<file path="config.mk">
export PLATFORM = ihp-sg13g2
export DESIGN_NAME = cheby_term_mac
export DESIGN_NICKNAME = d
export VERILOG_FILES = /design/src/rtl/cheby_pkg.sv /design/src/rtl/cheby_round_sat.sv /design/src/rtl/cheby_term_mac.sv
export SDC_FILE = /design/constraint.sdc
export NUM_CORES = 1
export LEC_CHECK = 0
export ABC_AREA = 1
export BUFFER_PORTS_ARGS = -buffer_cell sg13g2_buf_2
export CAP_MARGIN = 5
export CELL_PAD_IN_SITES_DETAIL_PLACEMENT = 2
export CELL_PAD_IN_SITES_GLOBAL_PLACEMENT = 2
export CORE_MARGIN = 20
export CORE_UTILIZATION = 40
export CTS_BUF_LIST = sg13g2_buf_8
export CTS_CLUSTER_DIAMETER = 200
export DETAILED_ROUTE_END_ITERATION = 10
export GPL_TIMING_DRIVEN = 0
export PLACE_DENSITY_LB_ADDON = 0.25
export SLEW_MARGIN = 10
export SYNTH_ARGS = -nofsm -noshare
export SYNTH_HDL_FRONTEND = slang
export SYNTH_SLANG_ARGS = --single-unit
</file>
<file path="constraint.sdc">
create_clock -name c_clk -period 4.5 [get_ports c_clk]
set_input_delay 0.45 -clock c_clk [delete_from_list [all_inputs] [get_ports c_clk]]
set_output_delay 0.45 -clock c_clk [all_outputs]
set_load 0.05 [all_outputs]
</file>
<file path="src/rtl/cheby_pkg.sv">
// Shared constants and state encoding for the Chebyshev term MAC and its ROM wrappers.
package cheby_pkg;

    localparam int DATA_W  = 16;
    localparam int N_TERMS = 8;
    localparam int ADDR_W  = 3;
    localparam int ACC_W   = 2 * DATA_W + $clog2(N_TERMS);

    typedef enum logic [1:0] {
        ST_IDLE  = 2'd0,
        ST_FETCH = 2'd1,
        ST_DRAIN = 2'd2,
        ST_DONE  = 2'd3
    } state_t;

endpackage

</file>
<file path="src/rtl/cheby_round_sat.sv">
// Q30 accumulator -> Q15 result: round half up, shift, then clamp or wrap.
// Clamping is enabled by defining CHEBY_MAC_SAT_EN; otherwise the low bits wrap.
module cheby_round_sat #(
    parameter int ACC_W  = 35,
    parameter int DATA_W = 16
) (
    input  logic signed [ACC_W-1:0]  i_acc,
    output logic        [DATA_W-1:0] o_sum
);

    localparam int SH = DATA_W - 1;
    localparam int SW = ACC_W - SH;

    logic signed [ACC_W-1:0] w_biased;
    logic signed [SW-1:0]    w_shifted;

    assign w_biased  = i_acc + (ACC_W'(1) << (SH - 1));
    // Taking the upper bits of a signed word is the arithmetic shift right.
    assign w_shifted = w_biased[ACC_W-1:SH];

`ifdef CHEBY_MAC_SAT_EN
    logic signed [SW-1:0] w_max;
    logic signed [SW-1:0] w_min;
    logic                 w_unused_low;

    assign w_max        = {{(SW-DATA_W+1){1'b0}}, {(DATA_W-1){1'b1}}};
    assign w_min        = {{(SW-DATA_W+1){1'b1}}, {(DATA_W-1){1'b0}}};
    assign w_unused_low = ^w_biased[SH-1:0];

    always_comb begin
        o_sum = w_shifted[DATA_W-1:0];
        if (w_shifted > w_max) begin
            o_sum = {1'b0, {(DATA_W-1){1'b1}}};
        end else if (w_shifted < w_min) begin
            o_sum = {1'b1, {(DATA_W-1){1'b0}}};
        end
    end
`else
    logic w_unused_bits;

    assign w_unused_bits = ^{w_biased[SH-1:0], w_shifted[SW-1:DATA_W]};
    assign o_sum         = w_shifted[DATA_W-1:0];
`endif

endmodule

</file>
<file path="src/rtl/cheby_term_mac.sv">
// Walks the Chebyshev term ROM, multiplies each T_k word by c_k and accumulates sum c_k*T_k.
// Saturating output is selected with CHEBY_MAC_SAT_EN (see cheby_round_sat).
module cheby_term_mac
    import cheby_pkg::*;
(
    input  logic              c_clk,
    input  logic              c_reset,
    input  logic              c_start,
    input  logic [DATA_W-1:0] i_rom_data,
    input  logic [DATA_W-1:0] i_coef,
    output logic [ADDR_W-1:0] o_rom_address,
    output logic              c_rom_read_en,
    output logic              c_rom_ce,
    output logic              c_rom_tri_output,
    output logic [ADDR_W-1:0] o_coef_index,
    output logic [DATA_W-1:0] o_sum,
    output logic              o_valid,
    output logic              o_busy,
    output logic [1:0]        o_dbg_state
);

    localparam int PROD_W = 2 * DATA_W;

    state_t                    r_state;
    logic [ADDR_W-1:0]         r_k;
    logic signed [PROD_W-1:0]  r_prod;
    logic signed [ACC_W-1:0]   r_acc;
    logic [DATA_W-1:0]         r_sum;

    logic signed [PROD_W-1:0]  w_rom_ext;
    logic signed [PROD_W-1:0]  w_coef_ext;
    logic signed [ACC_W-1:0]   w_acc_next;
    logic [DATA_W-1:0]         w_rounded;
    logic                      w_last;
    logic                      w_fetch;

    assign w_rom_ext  = {{DATA_W{i_rom_data[DATA_W-1]}}, i_rom_data};
    assign w_coef_ext = {{DATA_W{i_coef[DATA_W-1]}}, i_coef};
    assign w_acc_next = r_acc + {{(ACC_W-PROD_W){r_prod[PROD_W-1]}}, r_prod};
    assign w_last     = (r_k == ADDR_W'(N_TERMS - 1));
    assign w_fetch    = (r_state == ST_FETCH);

    // The DRAIN-cycle sum is rounded directly so o_sum is already new while o_valid is high.
    cheby_round_sat #(
        .ACC_W  (ACC_W),
        .DATA_W (DATA_W)
    ) u_round_sat (
        .i_acc (w_acc_next),
        .o_sum (w_rounded)
    );

    always_ff @(posedge c_clk) begin
        if (c_reset) begin
            r_state <= ST_IDLE;
            r_k     <= '0;
            r_prod  <= '0;
            r_acc   <= '0;
            r_sum   <= '0;
        end else begin
            case (r_state)
                ST_IDLE: begin
                    if (c_start) begin
                        r_state <= ST_FETCH;
                        r_k     <= '0;
                        r_prod  <= '0;
                        r_acc   <= '0;
                    end
                end
                ST_FETCH: begin
                    r_prod <= w_rom_ext * w_coef_ext;
                    r_acc  <= w_acc_next;
                    if (w_last) begin
                        r_k     <= '0;
                        r_state <= ST_DRAIN;
                    end else begin
                        r_k <= r_k + 1'b1;
                    end
                end
                ST_DRAIN: begin
                    r_acc   <= w_acc_next;
                    r_sum   <= w_rounded;
                    r_state <= ST_DONE;
                end
                ST_DONE: begin
                    r_state <= ST_IDLE;
                end
                default: begin
                    r_state <= ST_IDLE;
                end
            endcase
        end
    end

    // o_valid is a bare one-cycle strobe with no back-pressure: a consumer must take o_sum then.
    assign o_rom_address    = r_k;
    assign o_coef_index     = r_k;
    assign c_rom_ce         = w_fetch;
    assign c_rom_read_en    = w_fetch;
    assign c_rom_tri_output = ~w_fetch;
    assign o_sum            = r_sum;
    assign o_valid          = (r_state == ST_DONE);
    assign o_busy           = (r_state != ST_IDLE);
    assign o_dbg_state      = r_state;

endmodule

</file>
==> summary.txt, run 1 <==
First-pass GRT wire length - 116 mm
Metal3 wire len - 30.7 mm
Via-to-Cell Ratio - 5.66
Via count - 16212
Pre-Repair DR Iteration Count - 5
Diode count - 0
Seq cells post-synth - 83
Top-count cell post-synth - nand2_1
Netlist Area Pre-Place - 29200 um2
Fin crit period - 4.10 ns
Final worst path period share - 91.2%
Sinks on the clock net - 83
Max-fanout violation count - 1
WS Path Type - in2reg
Total CTS buffers - 17
Boundary Pins - 64
RePlAce Congestion - 0.499
Pint - 0.00517 W
Cts hold-fix bufs - 0
Wl on Metal2 - 41.2 mm
Violated checks - max-fanout violations
Mapped Cells - 2656
Initial core utilization - 40.9%
Total gr overflow - 0
Status - finished with violations
DRC Markers - 0
Vias in the first global route - 17594
Clock latency at the later pin of the worst-skew pair - 0.24 ns
Syn Area/Cell - 11.0 um2
Synth unique cells - 35
Overall Global Routing Usage - 9.80%
DIE AREA - 96200 um2
Crit path buf inv count - 5
Avg WL per Cell - 25.5 um
Largest net degree at the start of global routing - 17
Critical Path AT - 4.21 ns
Row Count - 70
Reg power frac - 11.6%
WHS - 0.304 ns
Power Total - 0.0104 W
DIE HEIGHT - 310 um
Startpoint class of the critical path - primary input
VDD IR-drop max - 25.8 mV
Fin. Hold Viols - 0
Nets - 2886
CTS Buffer Depth - 2
Post-synth top cells - nand2_1, xnor2_1, inv_1
Rel. slew slack - 88.2%
Fin util - 43.4%
Fmax - 0.244 GHz
CP endpoint kind - flip-flop
Post-synthesis sequential area ratio - 13.9%
N_taps - 0
Metal4 wire length - 1.08 mm
Yosys top cell area share - 13.9%
Max incr delay on CP - 0.25 ns
Total Wirelength - 72.9 mm
Max cap viols - 0
Initial DRC Count - 597
Crit path top cell by count - nand2_2
Share of cells above drive strength 1 - 9.99%
CP delay by family, top - XOR/XNOR gates
Max Fanout on Critical Path - 8
Power per cell area - 336 nW/um2
TritonCTS clock tree - built
Clock Power Share - 4.8%
Static leakage - 2550 nW
Combinational Power Share - 83.6%
# fillers - 5329
Worst Hold Class - reg2reg
Die Span X - 310 um
Switching share of power - 50.4%
HPWL after DPL - 64.4 mm
Cell taking the most area after synthesis - dfrbpq_1
Critical Path RT - 4.61 ns
Slowest cell on crit path - buf_1
Transition time of the tightest slew-check pin - 0.295 ns
Setup violations, final - 0
Core box area - 71400 um2
CTS HTree Levels - 4
Post-synth top flop - dfrbpq_1
Clock-pin slew on the worst setup and hold paths - 0.03 ns
Synth area leaders - dfrbpq_1, xnor2_1, nand2_1
Synth-to-layout area growth - 6.21%
Ys Warns - 1
Initial antenna violation count - 0
Net switching power - 0.00525 W
Max-slew violations - 0
Clk Tree Root Cell - buf_8
PortBufs - 30
Clock skew - 0.00838 ns
ANT nets after route - 0
worst paths after layout:
check	cells past startpoint	slack [ns]	startpoint	to
setup / recovery	35	0.40	i_rom_data[0]	r_prod[23]
hold / removal	2	0.30	r_acc[30]	r_acc[30]
setup reg to reg	41	0.68	r_prod[1]	o_sum[15]
hold reg to reg	2	0.30	r_acc[30]	r_acc[30]
worst min-delay path, stage by stage (launching register included):
cell,delay (ns)
dfrbpq_1,0.18
nand2_1,0.04
o21ai_1,0.04
repair_timing:
item / in CTS / in global routing
setup buffers: 0 / 4
resized for setup: 0 / 5
endpoints found under the setup margin: 0 / 5
power by group through the flow:
| stage | Clock [W] | Sequential [W] | Combinational (W) |
|---|---|---|---|
| 2_1_floorplan | 0 | 0.00123 | 0.00720 |
| 3_3_place_gp | 0 | 0.00121 | 0.00822 |
| 3_5_place_dp | 0 | 0.00122 | 0.00869 |
| 4_1_cts | 0.000512 | 0.00121 | 0.00871 |
| 5_1_grt | 0.000541 | 0.00122 | 0.00978 |
| 6_report | 0.000502 | 0.00121 | 0.00872 |
layout by cell type, fill, tap and decap left out, drive strengths merged:
cell	netlist	layout
o21ai	129	129
a22oi	15	15
xor2	236	236
buf	113	224
nor2	210	210
nor2b	53	53
nand3b	11	11
or2	10	10
nand4	5	5
nand2	638	638
nor3	20	20
inv	286	299
a21o	62	62
tiehi	1	83
dfrbpq	83	83
mux2	1	1
nand2b	94	94
xnor2	274	274
a21oi	214	214
nand3	128	128
and2	73	73
layer usage:
metal   vias to the layer above  track usage (%)  part of all wire, %
Metal1                     8644                -                    -
Metal4                        0                0                  1.5
Metal3                      175             15.2                   42
Metal2                     7393             25.0                   56
Metal5                        -                0                    0
state kept, by name (all words and copies together) (netlist names):
| register | count |
|---|---|
| o_coef_index | 3 |
| r_prod | 31 |
| o_dbg_state | 2 |
| o_sum | 16 |
| r_acc | 31 |
cells by family (layout without fill, tap and decap cells):
logic type	after synthesis	in the layout	share of synthesized area [%]
xor+xnor	510	510	25.4
buf+inv	399	523	11.3
flops	83	83	13.9
compound gates	420	420	14.1
simple gates	1242	1242	35.2
mux	1	1	0.0622
other cells	1	83	0.0249
area by class of cell:
type	count	area, um2	share of cell area [%]
clock buffer	17	401	1.29
tie	83	602	1.94
multi-input combinational	2173	21800	70.4
inverter	286	1600	5.15
clock inverter	13	70.8	0.228
sequential	83	4070	13.1
timing repair buffer	94	744	2.40
buffer	113	1710	5.51
metrics by stage:
stage          cell area [um2]  setup TNS (ns)  instances  worst slack [ns]
2_1_floorplan            29800               0       2738             0.955
3_3_place_gp             30100               0       2768             0.530
3_5_place_dp             30500         -0.0588       2828           -0.0369
4_1_cts                  31000               0       2858             0.212
5_1_grt                  31000         -0.0206       2862           -0.0123
6_report                 31000               0       2862             0.396
Note: power is estimated with default switching activity, not from simulation.
==> run 2: changes to the inputs <==
==> constraint.sdc (replaced) <==
create_clock -name c_clk -period 4.7 [get_ports c_clk]
set_input_delay 0.47 -clock c_clk [delete_from_list [all_inputs] [get_ports c_clk]]
set_output_delay 0.47 -clock c_clk [all_outputs]
set_load 0.05 [all_outputs]
==> run 2 against run 1 <==
Effect of this change:
- the flow still finishes with violations (max-fanout violations)
- clock skew barely moved
- wire length shrank 0.23%
- hold slack is essentially flat
- die area unchanged
- sequential share of layout area is essentially flat
- total power decreased by 5.0%
- largest power group unchanged
- highest routed layer unchanged
==> summary.txt, run 2 (same netlist as run 1, synthesis figures left out) <==
Status - finished with violations
Violated checks - max-fanout violations
TritonCTS clock tree - built
Max cap viols - 0
Total CTS buffers - 17
Final Non-Filler Cells - 2858
Fin. Hold Viols - 0
PortBufs - 30
Nets - 2882
Max-fanout violation count - 1
Die Span X - 310 um
Synth-to-layout area growth - 6.08%
Clock Power Share - 4.9%
ANT nets after route - 0
Crit path top cell by count - xor2_1
Diode count - 0
Number of setup buffers added after CTS - 0
Initial antenna violation count - 0
Slowest cell on crit path - buf_1
Reg power frac - 11.7%
Clk Tree Root Cell - buf_8
Share of cells above drive strength 1 - 9.83%
Avg WL per Cell - 25.5 um
Initial core utilization - 40.9%
WS Path Type - in2reg
Static leakage - 2560 nW
# fillers - 5328
Quantity of gates resized following cts - 0
Final worst slack - 0.425 ns
N_taps - 0
Cts hold-fix bufs - 0
Power per cell area - 320 nW/um2
WHS - 0.304 ns
Register area - 4070 um2
Via-to-Cell Ratio - 5.67
Largest net degree at the start of global routing - 17
Max Fanout on Critical Path - 8
DIE HEIGHT - 310 um
Fmax - 0.234 GHz
Transition time of the tightest slew-check pin - 0.332 ns
Total Wirelength - 72.8 mm
Placed insts - 2828
Vias in the first global route - 17594
Sinks on the clock net - 83
Switching share of power - 50.4%
Wl on Metal2 - 41.2 mm
Multi-input logic area - 21800 um2
VDD IR-drop max - 24.6 mV
Commonest non-fill, non-tap cell in the layout - nand2_1
DIE AREA - 96200 um2
Max incr delay on CP - 0.24 ns
Initial DRC Count - 589
Metal3 wire len - 30.7 mm
RSZ-0062 raised after global routing - false
RePlAce Congestion - 0.499
Combinational Power Share - 83.5%
Metal4 wire length - 937 um
CTS Buffer Depth - 2
Boundary Pins - 64
Critical Path RT - 4.80 ns
Final worst path period share - 91.0%
Startpoint class of the critical path - primary input
Pint - 0.00491 W
CTS HTree Levels - 4
Critical Path AT - 4.38 ns
Setup WS pre-CTS - 0.143 ns
Setup TNS - 0 ns
Fin crit period - 4.28 ns
Total gr overflow - 0
Worst Hold Class - reg2reg
Max-slew violations - 0
Via count - 16218
Pre-Repair DR Iteration Count - 5
First-pass GRT wire length - 116 mm
Setup violations, final - 0
HPWL after DPL - 64.4 mm
Commonest non-fill, non-tap cells in the layout - nand2_1, inv_1, xnor2_1
Rel. slew slack - 86.8%
Clock-pin slew on the worst setup and hold paths - 0.03 ns
Row Count - 70
Clock skew - 0.00792 ns
CP endpoint kind - flip-flop
Clock latency at the later pin of the worst-skew pair - 0.24 ns
Net switching power - 0.00499 W
Core box area - 71400 um2
DRC Markers - 0
Overall Global Routing Usage - 9.80%
run 2: worst paths after layout:
kind,from,depth (start not counted),slack [ns],endpoint
worst min-delay path,r_acc[30],2,0.30,r_acc[30]
worst max register to register,r_prod[1],41,0.89,o_sum[15]
worst max-delay path,i_coef[15],29,0.42,r_prod[27]
worst min register to register,r_acc[30],2,0.30,r_acc[30]
run 2: layer usage:
layer   up-vias  part of all wire (%)  GRT usage [%]
Metal1     8628                     -              -
Metal2     7430                    57           25.0
Metal3      160                    42           15.2
Metal4        0                   1.3              0
Metal5        -                     0              0
run 2: power by group through the flow:
stage                     Clock (W)  Combinational [W]  Sequential (W)
after floorplan                   0            0.00689         0.00118
after global placement            0            0.00787         0.00116
after detailed placement          0            0.00832         0.00117
after CTS                  0.000490            0.00834         0.00116
after global routing       0.000518            0.00929         0.00117
final                      0.000481            0.00827         0.00116
run 2: worst max-delay path, delay by kind of cell:
family / cells / cell delay, ns
AND/OR/NAND/NOR: 9 / 0.67
XOR/XNOR: 11 / 1.93
AO/OA/AOI/OAI: 2 / 0.21
buffers and inverters: 7 / 1.05
run 2: layout make-up:
cell class / instances / area share [%]
Multi-Input combinational cell: 2173 / 70.4
Sequential cell: 83 / 13.1
Buffer: 113 / 5.51
Inverter: 286 / 5.16
Timing Repair Buffer: 90 / 2.29
Tie cell: 83 / 1.95
Clock buffer: 17 / 1.30
Clock inverter: 13 / 0.229
run 2: metrics by stage:
step / utilization, % / total power [W] / cell area (um2)
after CTS: 43.4 / 0.00999 / 31000
after global routing: 43.4 / 0.0110 / 31000
after global placement: 42.1 / 0.00903 / 30100
after floorplan: - / 0.00807 / 29800
after detailed placement: 42.7 / 0.00948 / 30500
final: 43.4 / 0.00990 / 31000
